[config.mk]
export PLATFORM = ihp-sg13g2
export DESIGN_NAME = lcd_char_ctrl
export DESIGN_NICKNAME = d
export VERILOG_FILES = /design/src/rtl/lcd_char_ctrl.sv
export SDC_FILE = /design/constraint.sdc
export NUM_CORES = 1
export LEC_CHECK = 0
export ABC_AREA = 0
export BUFFER_PORTS_ARGS = -buffer_cell sg13g2_buf_2
export CAP_MARGIN = 20
export CORE_MARGIN = 25
export CORE_UTILIZATION = 50
export DETAILED_ROUTE_END_ITERATION = 10
export PLACE_DENSITY = 0.7
export SYNTH_ARGS = -nofsm -noshare
export SYNTH_HDL_FRONTEND = slang
export SYNTH_SLANG_ARGS = --single-unit
[constraint.sdc]
create_clock -name i_clk -period 1.8 [get_ports i_clk]
set_input_delay 0.18 -clock i_clk [delete_from_list [all_inputs] [get_ports i_clk]]
set_output_delay 0.18 -clock i_clk [all_outputs]
set_load 0.02 [all_outputs]
[src/rtl/lcd_char_ctrl.sv]
// lcd_char_ctrl: character-stream front end for an HD44780-style LCD in 8-bit,
// write-only mode. After reset it runs the init sequence (0x38, 0x0C, 0x06,
// 0x01 plus CLR_SLOTS idle slots). It then accepts one character at a time and
// turns it into bus slots while tracking the cursor position.
//
// Optional feature: define LCD_SCROLL_EN to scroll on row overflow. Scrolling
// keeps a shadow copy of the screen and rewrites the whole display from it.
// Without the macro a row overflow clears the display instead, and no shadow
// buffer is built.
//
// Ports
//   i_clk          system clock (sole clock)
//   i_rst_n        asynchronous active-low reset
//   i_char_valid   character offered (held by the sender until accepted)
//   i_char_data    ASCII or control code (0x0D newline, 0x08 backspace, 0x0C clear)
//   o_char_ready   character accepted on a cycle with i_char_valid & o_char_ready
//   o_lcd_data     LCD data bus
//   o_lcd_rs       0 = command, 1 = data
//   o_lcd_rw       always 0
//   o_lcd_en       enable strobe: high DIV cycles, then low DIV cycles per slot
module lcd_char_ctrl #(
    parameter int DIV       = 250000,
    parameter int COLS      = 16,
    parameter int ROWS      = 2,
    parameter int CLR_SLOTS = 2
) (
    input  logic       i_clk,
    input  logic       i_rst_n,
    input  logic       i_char_valid,
    input  logic [7:0] i_char_data,
    output logic       o_char_ready,
    output logic [7:0] o_lcd_data,
    output logic       o_lcd_rs,
    output logic       o_lcd_rw,
    output logic       o_lcd_en
);
    localparam int DW = $clog2(2 * DIV);
    localparam int WW = (CLR_SLOTS > 1) ? $clog2(CLR_SLOTS) : 1;

    typedef enum logic [3:0] {
        S_INIT_FUNC, S_INIT_DISP, S_INIT_MODE, S_CLEAR, S_CLR_WAIT, S_IDLE,
        S_SET_ADDR, S_WRITE, S_SCROLL, S_REF_ADDR, S_REF_DATA
    } state_t;

`ifdef LCD_SCROLL_EN
    localparam state_t OVF_STATE = S_SCROLL;
`else
    localparam state_t OVF_STATE = S_CLEAR;
`endif

    state_t          r_state, w_state_nxt;
    logic [DW-1:0]   r_div;
    logic [WW-1:0]   r_wait;
    logic [1:0]      r_row;
    logic [5:0]      r_col;
    logic [7:0]      r_char;
    logic            r_adv;       // 1: advance cursor after the write (printable)
    logic            r_ready, r_en, r_rs;
    logic [7:0]      r_data;
    logic            w_bus, w_slot, w_slot_end, w_accept, w_printable;
    logic            w_col_last, w_row_last, w_rs;
    logic [7:0]      w_data;

    function automatic logic [7:0] row_base(input logic [1:0] row);
        case (row)
            2'd0:    row_base = 8'h00;
            2'd1:    row_base = 8'h40;
            2'd2:    row_base = 8'(COLS);
            default: row_base = 8'(64 + COLS);
        endcase
    endfunction

`ifdef LCD_SCROLL_EN
    localparam int AW = $clog2(ROWS * COLS);
    logic [7:0]    r_shadow [ROWS*COLS];
    logic [1:0]    r_ref_row;
    logic [5:0]    r_ref_col;
    logic [AW-1:0] w_wr_idx, w_ref_idx;
    logic          w_ref_col_last;

    assign w_wr_idx       = AW'(int'(r_row) * COLS + int'(r_col));
    assign w_ref_idx      = AW'(int'(r_ref_row) * COLS + int'(r_ref_col));
    assign w_ref_col_last = (r_ref_col == 6'(COLS - 1));
`endif

    assign w_bus       = r_state inside {S_INIT_FUNC, S_INIT_DISP, S_INIT_MODE, S_CLEAR,
                                         S_SET_ADDR, S_WRITE, S_REF_ADDR, S_REF_DATA};
    assign w_slot      = w_bus || (r_state == S_CLR_WAIT);
    assign w_slot_end  = w_slot && (r_div == DW'(2 * DIV - 1));
    assign w_accept    = r_ready && i_char_valid;   // r_ready is only set in IDLE
    assign w_printable = (i_char_data >= 8'h20) && (i_char_data <= 8'h7E);
    assign w_col_last  = (r_col == 6'(COLS - 1));
    assign w_row_last  = (r_row == 2'(ROWS - 1));

    assign o_char_ready = r_ready;
    assign o_lcd_data   = r_data;
    assign o_lcd_rs     = r_rs;
    assign o_lcd_rw     = 1'b0;
    assign o_lcd_en     = r_en;

    always_ff @(posedge i_clk or negedge i_rst_n) begin
        if (!i_rst_n) r_state <= S_INIT_FUNC;
        else          r_state <= w_state_nxt;
    end

    // NOTE: every signal assigned in this block gets a default first so that
    // no path leaves it unassigned, which would otherwise infer a latch.
    always_comb begin
        w_state_nxt = r_state;
        w_data      = 8'h00;
        w_rs        = 1'b0;
        case (r_state)
            S_INIT_FUNC: begin w_data = 8'h38; if (w_slot_end) w_state_nxt = S_INIT_DISP; end
            S_INIT_DISP: begin w_data = 8'h0C; if (w_slot_end) w_state_nxt = S_INIT_MODE; end
            S_INIT_MODE: begin w_data = 8'h06; if (w_slot_end) w_state_nxt = S_CLEAR; end
            S_CLEAR: begin
                w_data = 8'h01;
                if (w_slot_end) w_state_nxt = (CLR_SLOTS == 0) ? S_IDLE : S_CLR_WAIT;
            end
            S_CLR_WAIT:
                if (w_slot_end && r_wait == WW'(CLR_SLOTS - 1)) w_state_nxt = S_IDLE;
            S_IDLE:
                if (w_accept) begin
                    if (w_printable) w_state_nxt = S_SET_ADDR;
                    else begin
                        case (i_char_data)
                            8'h0D:   if (w_row_last) w_state_nxt = OVF_STATE;
                            8'h08:   if (r_row != '0 || r_col != '0) w_state_nxt = S_SET_ADDR;
                            8'h0C:   w_state_nxt = S_CLEAR;
                            default: ;  // unsupported code: dropped
                        endcase
                    end
                end
            S_SET_ADDR: begin
                w_data = 8'h80 | (row_base(r_row) + {2'b00, r_col});
                if (w_slot_end) w_state_nxt = S_WRITE;
            end
            S_WRITE: begin
                w_data = r_char;
                w_rs   = 1'b1;
                if (w_slot_end)
                    w_state_nxt = (r_adv && w_col_last && w_row_last) ? OVF_STATE : S_IDLE;
            end
`ifdef LCD_SCROLL_EN
            S_SCROLL: w_state_nxt = S_REF_ADDR;
            S_REF_ADDR: begin
                w_data = 8'h80 | row_base(r_ref_row);
                if (w_slot_end) w_state_nxt = S_REF_DATA;
            end
            S_REF_DATA: begin
                w_data = r_shadow[w_ref_idx];
                w_rs   = 1'b1;
                if (w_slot_end && w_ref_col_last)
                    w_state_nxt = (r_ref_row == 2'(ROWS - 1)) ? S_IDLE : S_REF_ADDR;
            end
`endif
            default: ;
        endcase
    end

    // Bus outputs are registered and follow the state slot by one cycle, so the
    // data, RS and the EN rising edge all change together at bus-slot start.
    // On an overflow wrap the cursor stays on the last row at col 0: that is the
    // scroll end position, and the clear state zeroes it otherwise.
    always_ff @(posedge i_clk or negedge i_rst_n) begin
        if (!i_rst_n) begin
            r_div   <= '0;
            r_wait  <= '0;
            r_row   <= '0;
            r_col   <= '0;
            r_char  <= 8'h20;
            r_adv   <= 1'b0;
            r_ready <= 1'b0;
            r_data  <= 8'h00;
            r_rs    <= 1'b0;
            r_en    <= 1'b0;
        end else begin
            // NOTE: sequential state uses non-blocking assignments so every
            // register here samples pre-edge values of the others.
            r_ready <= (r_state == S_IDLE) && !w_accept;
            r_en    <= w_bus && (r_div < DW'(DIV));
            if (w_bus && r_div == '0) begin
                r_data <= w_data;
                r_rs   <= w_rs;
            end
            if (w_slot_end)  r_div <= '0;
            else if (w_slot) r_div <= r_div + 1'b1;
            if (r_state != S_CLR_WAIT) r_wait <= '0;
            else if (w_slot_end)       r_wait <= r_wait + 1'b1;

            if (w_accept) begin
                if (w_printable) begin
                    r_char <= i_char_data;
                    r_adv  <= 1'b1;
                end else begin
                    case (i_char_data)
                        8'h0D: begin
                            r_col <= '0;
                            if (!w_row_last) r_row <= r_row + 1'b1;
                        end
                        8'h08: begin
                            r_char <= 8'h20;
                            r_adv  <= 1'b0;
                            if (r_col != '0) r_col <= r_col - 1'b1;
                            else if (r_row != '0) begin
                                r_row <= r_row - 1'b1;
                                r_col <= 6'(COLS - 1);
                            end
                        end
                        default: ;
                    endcase
                end
            end

            if (r_state == S_WRITE && w_slot_end && r_adv) begin
                if (!w_col_last) r_col <= r_col + 1'b1;
                else begin
                    r_col <= '0;
                    if (!w_row_last) r_row <= r_row + 1'b1;
                end
            end
            if (r_state == S_CLEAR) begin
                r_row <= '0;
                r_col <= '0;
            end
        end
    end

`ifdef LCD_SCROLL_EN
    // NOTE: the shadow buffer is reset explicitly because the display is
    // rebuilt from it; an unreset copy would paint garbage on the first scroll.
    always_ff @(posedge i_clk or negedge i_rst_n) begin
        if (!i_rst_n) begin
            for (int i = 0; i < ROWS * COLS; i++) r_shadow[i] <= 8'h20;
        end else if (r_state == S_CLEAR) begin
            for (int i = 0; i < ROWS * COLS; i++) r_shadow[i] <= 8'h20;
        end else if (r_state == S_SCROLL) begin
            // Shift everything up one row; the last row becomes blank.
            for (int i = 0; i < ROWS * COLS; i++)
                r_shadow[i] <= (i < (ROWS - 1) * COLS) ? r_shadow[(i + COLS) % (ROWS * COLS)]
                                                       : 8'h20;
        end else if (r_state == S_WRITE && w_slot_end) begin
            r_shadow[w_wr_idx] <= r_char;
        end
    end

    always_ff @(posedge i_clk or negedge i_rst_n) begin
        if (!i_rst_n) begin
            r_ref_row <= '0;
            r_ref_col <= '0;
        end else if (r_state == S_SCROLL) begin
            r_ref_row <= '0;
            r_ref_col <= '0;
        end else if (r_state == S_REF_DATA && w_slot_end) begin
            if (w_ref_col_last) begin
                r_ref_col <= '0;
                r_ref_row <= r_ref_row + 1'b1;
            end else begin
                r_ref_col <= r_ref_col + 1'b1;
            end
        end
    end
`endif

endmodule

# ---- Word level (Yosys, flattened, before mapping)
# Index checks and enable logic that the tools add are counted.
dict set report totals {
  out_inout_bits 12
  inputBits 11
  wordCells 124
  regBits 52
}
dict set report op_classes {
  n_mux 44
  add_sub_neg 7
  n_lt_le_gt_ge 3
  n_reduce_logical 29
  eq_ne 30
}
# op n
set op_table {}
lappend op_table {{one-hot mux 8 bit (6 select lines)} 1}
lappend op_table {{two-way mux 4 bit} 11}
lappend op_table {{two-way mux 6 bit} 7}
lappend op_table {{two-way mux 19 bit} 2}
lappend op_table {{one-hot mux 4 bit (8 select lines)} 1}
lappend op_table {{== test 8 x 4 -> 1 bit, second input constant} 3}
lappend op_table {{one-hot mux 7 bit (3 select lines)} 1}
lappend op_table {{adder 19 x 1 -> 19 bit, second input constant} 1}
lappend op_table {{== test 19 bit, second input constant} 1}
lappend op_table {{zero test 19 bit} 1}
lappend op_table {{< comparator 19 x 18 -> 1 bit, second input constant} 1}
lappend op_table {{two-way mux 2 bit} 9}
lappend op_table {{== test 4 x 3 -> 1 bit, second input constant} 4}
lappend op_table {{two-way mux 8 bit} 2}
lappend op_table {{nonzero test 8 bit} 2}
lappend op_table {{inequality test 2 bit, second input constant} 7}
lappend op_table {{one-hot mux 4 bit (3 select lines)} 1}
lappend op_table {{one-hot mux 6 bit (2 select lines)} 1}
lappend op_table {{AND reduction 12 bit} 1}
lappend op_table {{logical AND 1 bit} 11}
lappend op_table {{== test 4 x 2 -> 1 bit, second input constant} 2}
lappend op_table {{== test 4 bit, second input constant} 2}
lappend op_table {{>= comparator 8 x 6 -> 1 bit, second input constant} 1}
lappend op_table {{<= comparator 8 x 7 -> 1 bit, second input constant} 1}
lappend op_table {{30 further kinds} 39}

# ---- Depth between registers and ports, before layout
# Gate-level depths: netlist (run 1).
dict set report logic_depth {
  ltp_word 10
  ltp_mapped 8
  mapped_depth_nobuf 6
}

# ---- Worst setup path after synthesis (run 1)
# OpenSTA, ideal clock, no wires.
dict set report synth_timing {
  path_type {reg-to-reg}
  from {reg r_col[2]}
  to {reg r_state[1]}
  path_buffers 1
  period_less_slack_ns 1.349
  path_stages_with_launch 8
  t_arrival_ns 1.227
  setup_ns 0.122
  required_ns 1.678
  slack_ns 0.451
  cell_sequence {dfrbpq_1 -> buf_8 -> or4_1 -> nor4_2 -> nand3b_1 -> a221oi_1 -> nand2b_1 -> mux2_1}
}
dict set report synth_via {
  elab_chain_len 6
  word_cells_on_any_way 10
  classes_between {eq/ne (2); mux (3); reduce/logical (5)}
}
# element line_no
set synth_lines {}
lappend synth_lines {{from (decl)} 55} ;# logic [5:0] r_col;
lappend synth_lines {{from (signal assigned)} 204} ;# if (r_col != '0) r_col <= r_col - 1'b1;
lappend synth_lines {{from (signal assigned)} 207} ;# r_col <= 6'(COLS - 1);
lappend synth_lines {{from (signal assigned)} 216} ;# if (!w_col_last) r_col <= r_col + 1'b1;
lappend synth_lines {{== test 6 x 4 -> 1 bit} 92} ;# assign w_col_last = (r_col == 6'(COLS - 1));
lappend synth_lines {{logical AND 1 bit (2 in series)} 142} ;# w_state_nxt = (r_adv && w_col_last && w_row_last) ? OVF_STATE : S_IDLE;
lappend synth_lines {{two-way mux 3 bit} 142}
lappend synth_lines {{two-way mux 4 bit} 141} ;# if (w_slot_end)
lappend synth_lines {{one-hot mux 4 bit (8 select lines)} 112} ;# case (r_state)
lappend synth_lines {{to (signal assigned)} 103} ;# else r_state <= w_state_nxt;
lappend synth_lines {{to (decl)} 51} ;# state_t r_state, w_state_nxt;
# Parallel ways exist; a longest one is shown, timed or not. The select of a mux whose other input is x is not followed.
# A chain may end at the register's enable or synchronous reset.

# ---- Worst setup path in the final report (run 1)
dict set report layout_timing {
  from {reg r_div[13]}
  to {reg r_col[4]}
}
dict set report layout_via {
  elab_chain_len 6
  word_cells_on_any_way 11
  classes_between {eq/ne (3); mux (2); reduce/logical (6)}
}
# element line_no
set layout_lines {}
lappend layout_lines {{from (decl)} 52} ;# logic [DW-1:0] r_div;
lappend layout_lines {{from (signal assigned)} 187} ;# else if (w_slot) r_div <= r_div + 1'b1;
lappend layout_lines {{== test 19 bit (*)} 89} ;# assign w_slot_end = w_slot && (r_div == DW'(2 * DIV - 1));
lappend layout_lines {{logical AND 1 bit (*)} 89}
lappend layout_lines {{logical AND 1 bit (*) (2 in series)} 215} ;# if (r_state == S_WRITE && w_slot_end && r_adv) begin
lappend layout_lines {{inequality test 5 bit (no source line) (tied with other cells)} -}
lappend layout_lines {{AND reduction 4 bit (no source line) or two-way mux 6 bit (tied branches)} -}
# Mark *: on every way between the ends. The rest lies on a longest branch, timed or not.

==> results of run 1 <==
## cells in the final DEF (no fill, tap or decap), drive strengths merged, types with 6 or more instances in the layout
master and instances:
nor4 15, mux2 9, and3 6, dfrbpq 50, a22oi 7, o21ai 17
nand3 18, nand2 25, xor2 9, nand4 7, inv 21, nor2b 7
a21oi 22, a221oi 6, nor3 16, buf 57, nor2 32, xnor2 14
and2 10
## layout make-up
cell class / count / area share
clock inverters: 6 / 0.005790
clock buffers: 9 / 0.02316
repair buffers: 48 / 0.06915
inverters: 15 / 0.01447
tie cells: 1 / 0.001287
multi-input cells: 244 / 0.4519
flip-flops and latches: 50 / 0.4342
## final timing paths
kind | from | to | slack (ns) | cells past startpoint
worst max-delay path | r_div[13]$_DFFE_PN0P_ | r_col[4]$_DFFE_PN0P_ | 0.22 | 7
worst min register to register | r_div[11]$_DFFE_PN0P_ | r_div[11]$_DFFE_PN0P_ | 0.30 | 1
worst max register to register | r_div[13]$_DFFE_PN0P_ | r_col[4]$_DFFE_PN0P_ | 0.22 | 7
min in group asynchronous | i_rst_n | r_div[1]$_DFFE_PN0P_ | 0.23 | 1
worst min-delay path | i_char_data[3] | r_char[3]$_DFFE_PN0P_ | 0.15 | 3
max in group asynchronous | i_rst_n | r_div[11]$_DFFE_PN0P_ | 1.12 | 3
## worst max-delay path, stage by stage (launching register included)
cell      delay, ns
dfrbpq_1       0.26
nor2b_2        0.14
nand4_1        0.31
nor4_2         0.26
buf_1          0.18
or2_1          0.11
nand3_1        0.08
o21ai_1        0.11
## registers in the layout, indices dropped and copies added, names as in the netlist, 2 cells and up
name,flops
r_state,3
r_char,7
r_row,2
o_lcd_data,8
r_div,19
r_col,6
## power groups by stage
stage / sequential (mW) / combinational, mW / clock, mW
2_1_floorplan: 1.50 / 0.0147 / 0
3_3_place_gp: 1.50 / 0.0460 / 0
3_5_place_dp: 1.50 / 0.0477 / 0
4_1_cts: 1.48 / 0.0478 / 0.458
5_1_grt: 1.47 / 0.0539 / 0.505
6_report: 1.48 / 0.0476 / 0.447
## metrics by stage
stage | hold slack [ns] | area (um2)
finish | 0.1491 | 5641
global route | 0.1465 | 5641
CTS | 0.1388 | 5641
detailed placement | 0.2912 | 5478
global placement | 0.2860 | 5478
floorplan | 0.2698 | 5245
## logic make-up (layout without fill, tap and decap cells)
family                    Yosys count  count (layout)  synth area share
muxes                               9               9           0.03113
other                               1               1          0.001384
DFF                                50              50            0.4670
buffers and inverters              31              78           0.04566
xor gates and xnor gates           23              23           0.06365
AOI/OAI and AO/OA                  56              56            0.1082
and+or+nand+nor                   156             156            0.2830
## metal layers
| metal | share of wire | vias up | wire, um |
|---|---|---|---|
| Metal1 | - | 1282 | - |
| Metal3 | 0.44 | 112 | 4194 |
| Metal4 | 0.066 | 6 | 627 |
| Metal5 | 0.0033 | - | 31 |
| Metal2 | 0.49 | 1130 | 4594 |
==> results.ini, run 1 <==
[outcome]
run_status = finished, final reports clean

[cells_and_area]
nNetsFinal = 380
fin_cells = 373
multi_input_area_um2 = 2549
ff_latch_area_um2 = 2449
layout-drive-gt1-share = 0.1046
area_growth_syn_to_layout_pct = 7.541
fillers = 553
antenna_cells = 0
fin_util = 0.5640

[timing]
finalCritPeriodShare = 0.8756
drv_fanout = 0
tns_ns = 0
fin_ws_ns = 0.2239
tightest_slew_ns = 0.4257
finalSetupViolations = 0
max_freq_mhz = 634.5
finalHoldViolations = 0
slew_headroom = 0.8302
slew_viol_final = 0
grt_setup_unrepaired = false
finClkSkew_ns = 0.008297
fin_crit_ns = 1.576

[critical_path]
worstPathArrival_ns = 1.69
cp.required_ns = 1.91
cp-start-kind = flip-flop
crit_path_end_kind = flip-flop
crit_fanout = 7
worstSetupPathType = reg -> reg

[synthesis]
synthCells = 326
synth_area_leader_cell = dfrbpq_1
synth_top_area_frac = 0.4670
synth_area_um2 = 5245
syn_nets = 337
yosys_warnings = 1
synth_most_common_cell = dfrbpq_1
yosysSeqAreaShare = 0.4670
synth.distinct_cells = 34
ys_top_cells_by_count = dfrbpq_1, nor2_1, nand2_1
synthTopCellsByArea = dfrbpq_1, nor2_1, xnor2_1
ys_ff_latch = 50
synth_top_flop_cell = dfrbpq_1
avgSynthCellArea_um2 = 16.09

[drt]
drt_iter0_drc = 197
wl_um = 9446
postRouteAntennaNets = 0
drt-wirelength-per-cell_um = 25.32
vias = 2530
drc_errors = 0
drt_pre_antenna_iters = 4
via_per_inst = 6.783

[placement]
hpwl_um = 7277
io_buffers = 21
preCtsSetupSlack_ns = 0.2351
finalWeightedCongestion = 0.4788
placedCellCount = 358

[global_routing]
grt_max_degree = 9
grt_util_metal3 = 0.08892
grt_antenna_before_repair = 0
grt.total_usage = 0.05721
grt_remaining_overflow = 0
grt_use_metal4 = 0.001922
busiest_layer = Metal2
grt_use_metal2 = 0.1444
grt_pass1_wl_um = 15440
grt_pass1_vias = 2461

[floorplan]
fp.dieH_um = 152.4
num_rows = 26
die_w_um = 152.4
start_util = 0.5245
die-area_um2 = 23230
nWellTaps = 0
core-area_um2 = 10000
ioPinCount = 23

[clocking]
clk_path_buf_depth = 2
cts_made_buffers = 9
postCtsSetupBuffers = 0
clk_pin_slew_ns = 0.06
cts_max_level = 3
hold_buffers = 0
clock_latency_ns = 0.24
cts-root-buf = buf_4
cts_tree = built
ctsResizeCount = 0
clock_sinks = 50

[pwr]
finalPower_mw = 1.972
p_seq_frac = 0.749
clock_power_share = 0.227
p_switching_mw = 0.2872
switching_share = 0.1456
powerDensity_nw_per_um2 = 349.6
vdd_drop_max_uv = 3273
p_leak_nw = 294.4
power_frac_comb = 0.024
p_int_mw = 1.684

[min_path]
hold_path.class = in -> reg

[flow_run]
drv_cap = 0

No activity file was read; power rests on OpenSTA's default activity.
==> run 2: changes to the inputs <==
HOLD_SLACK_MARGIN = 0.15   (was unset)
==> run 2 against run 1 <==
Effect of this change: clock-buffer cell count unchanged; die area unchanged; design area rose by 0.87%; largest power group unchanged; final cell count rose by 0.80%; clock skew is 0.00088 ns higher; critical path depth increased by 2; first-iteration DRC count stayed put; register-to-register slack is essentially flat; via count hardly changed; combinational power increased by 8.6%.
==> results.ini, run 2 (synthesized netlist as in run 1, its figures left out) <==
[timing]
fin_crit_ns = 1.611  ; was 1.576 ns
slew_headroom = 0.8312  ; was 0.8302
tightest_slew_ns = 0.4231  ; was 0.4257 ns
finalSetupViolations = 0  ; unchanged
finClkSkew_ns = 0.009172  ; was 0.008297 ns
fin_ws_ns = 0.1893  ; was 0.2239 ns
finalHoldViolations = 0  ; unchanged
finalCritPeriodShare = 0.8948  ; was 0.8756
grt_setup_unrepaired = false  ; unchanged
drv_fanout = 0  ; unchanged
max_freq_mhz = 620.9  ; was 634.5 MHz
slew_viol_final = 0  ; unchanged
tns_ns = 0  ; unchanged

[global_routing]
grt_pass1_vias = 2476  ; was 2,461
grt_antenna_before_repair = 0  ; unchanged
grt_max_degree = 9  ; unchanged
grt.total_usage = 0.05742  ; was 0.05721
grt_pass1_wl_um = 15510  ; was 15,440 um
grt_remaining_overflow = 0  ; unchanged

[critical_path]
worstPathArrival_ns = 1.72  ; was 1.69 ns
crit_path_end_kind = flip-flop  ; unchanged
worstSetupPathType = in -> reg  ; was reg -> reg
r2r-start = r_div[13]$_DFFE_PN0P_  ; unchanged
timing.rr.end = r_state[1]$_DFFE_PN0P_  ; was r_col[4]$_DFFE_PN0P_
cp-start-kind = input pin  ; was flip-flop
r2r_setup_slack_ns = 0.22  ; about the same
startpoint = i_char_data[3]  ; was r_div[13]$_DFFE_PN0P_
cp.required_ns = 1.91  ; about the same
ff2ff_path_depth = 6  ; was 7
endpoint = r_col[1]$_DFFE_PN0P_  ; was r_col[4]$_DFFE_PN0P_
crit_fanout = 8  ; was 7

[flow_run]
drv_cap = 0  ; unchanged

[placement]
io_buffers = 21  ; unchanged
placedCellCount = 358  ; unchanged
preCtsSetupSlack_ns = 0.2351  ; unchanged
hpwl_um = 7277  ; unchanged
finalWeightedCongestion = 0.4788  ; unchanged

[drt]
vias = 2528  ; was 2,530
drt_pre_antenna_iters = 4  ; unchanged
drt-wirelength-per-cell_um = 25.16  ; was 25.32 um
drt_iter0_drc = 197  ; unchanged
postRouteAntennaNets = 0  ; unchanged
via_per_inst = 6.723  ; was 6.783
drc_errors = 0  ; unchanged
wl_um = 9462  ; was 9446 um

[floorplan]
fp.dieH_um = 152.4  ; unchanged
num_rows = 26  ; unchanged
ioPinCount = 23  ; unchanged
die_w_um = 152.4  ; unchanged
nWellTaps = 0  ; unchanged
die-area_um2 = 23230  ; unchanged
start_util = 0.5245  ; unchanged
core-area_um2 = 10000  ; unchanged

[clocking]
cts_max_level = 3  ; unchanged
clk_path_buf_depth = 2  ; unchanged
clk_pin_slew_ns = 0.05  ; was 0.06 ns
cts_made_buffers = 9  ; unchanged
cts-root-buf = buf_4  ; unchanged
clock_sinks = 50  ; unchanged
ctsResizeCount = 0  ; unchanged
clock_latency_ns = 0.24  ; about the same
cts_tree = built  ; unchanged

[cells_and_area]
antenna_cells = 0  ; unchanged
final_common_cell = dfrbpq_1  ; unchanged
fillers = 547  ; was 553
top_register = r_div  ; unchanged
fin_cells = 376  ; was 373
nNetsFinal = 383  ; was 380
largest_reg_flops = 19  ; unchanged
mostFrequentLayoutCells = dfrbpq_1, nor2_1, buf_1, nand2_1, buf_2  ; unchanged
layout-drive-gt1-share = 0.1037  ; was 0.1046
area_growth_syn_to_layout_pct = 8.475  ; was 7.541%

[outcome]
run_status = finished, final reports clean  ; unchanged

[pwr]
vdd_drop_max_uv = 3284  ; was 3273 uV
finalPower_mw = 1.978  ; was 1.972 mW
powerDensity_nw_per_um2 = 347.6  ; was 349.6 nW/um2
p_leak_nw = 293.3  ; was 294.4 nW

[min_path]
hold_path.class = in -> reg  ; unchanged

==> run 2: cell types whose count changed in the layout (fill, tap and decap cells not counted) <==
cell / previous run / this run
dlygate4sd3_1: 0 / 3
==> run 2: worst min path at each step <==
stage	start	end	slack, ns	cells after the start
floorplan	r_div[1]$_DFFE_PN0P_	r_div[1]$_DFFE_PN0P_	0.27	1
global placement	r_div[1]$_DFFE_PN0P_	r_div[1]$_DFFE_PN0P_	0.29	1
detailed placement	r_div[11]$_DFFE_PN0P_	r_div[11]$_DFFE_PN0P_	0.29	1
CTS	i_char_data[7]	r_char[5]$_DFFE_PN1P_	0.16	3
global route	i_char_data[7]	r_char[6]$_DFFE_PN0P_	0.16	3
finish	i_char_data[7]	r_char[5]$_DFFE_PN1P_	0.16	3
==> run 2: metal layers <==
metal | global-route usage | wire (um) | vias to the layer above
Metal1 | - | - | 1287
Metal2 | 0.1451 | 4752 | 1137
Metal3 | 0.08907 | 4184 | 98
Metal4 | 0.001922 | 494 | 6
Metal5 | 0 | 30 | -
==> run 2: worst max-delay path, cell delays in order <==
cell and delay (ns):
dlygate4sd3_1 0.35, buf_2 0.08, nor2b_1 0.17, nand4_1 0.25, a221oi_1 0.14, buf_1 0.19
nor2b_1 0.16, a22oi_1 0.09, a21oi_1 0.10
==> run 2: cell type report <==
cell class,count,area [um2],share of cell area
clock buffer,9,130.6,0.02296
clock inverter,6,32.66,0.005740
inverter,15,81.65,0.01435
multi-input combinational,244,2549,0.4480
sequential,50,2449,0.4305
tie,1,7.258,0.001276
timing repair buffer,51,439.1,0.07717
==> run 2: what timing repair did <==
item                                    CTS  global route
hold buffers                              3             0
setup buffers                             0             0
endpoints found under the setup margin    0             0
endpoints found under the hold margin     3             0
==> run 2: metrics by stage <==
stage / area (um2) / util / hold WS (ns)
6_report: 5690 / 0.5689 / 0.1609
4_1_cts: 5690 / 0.5689 / 0.1554
3_5_place_dp: 5478 / 0.5477 / 0.2912
2_1_floorplan: 5245 / - / 0.2698
3_3_place_gp: 5478 / 0.5477 / 0.2860
5_1_grt: 5690 / 0.5689 / 0.1561
==> run 2: power by group <==
group	switching [mW]	internal [mW]
Clock	0.255	0.194
Combinational	0.0329	0.0188
Sequential	0.00241	1.47
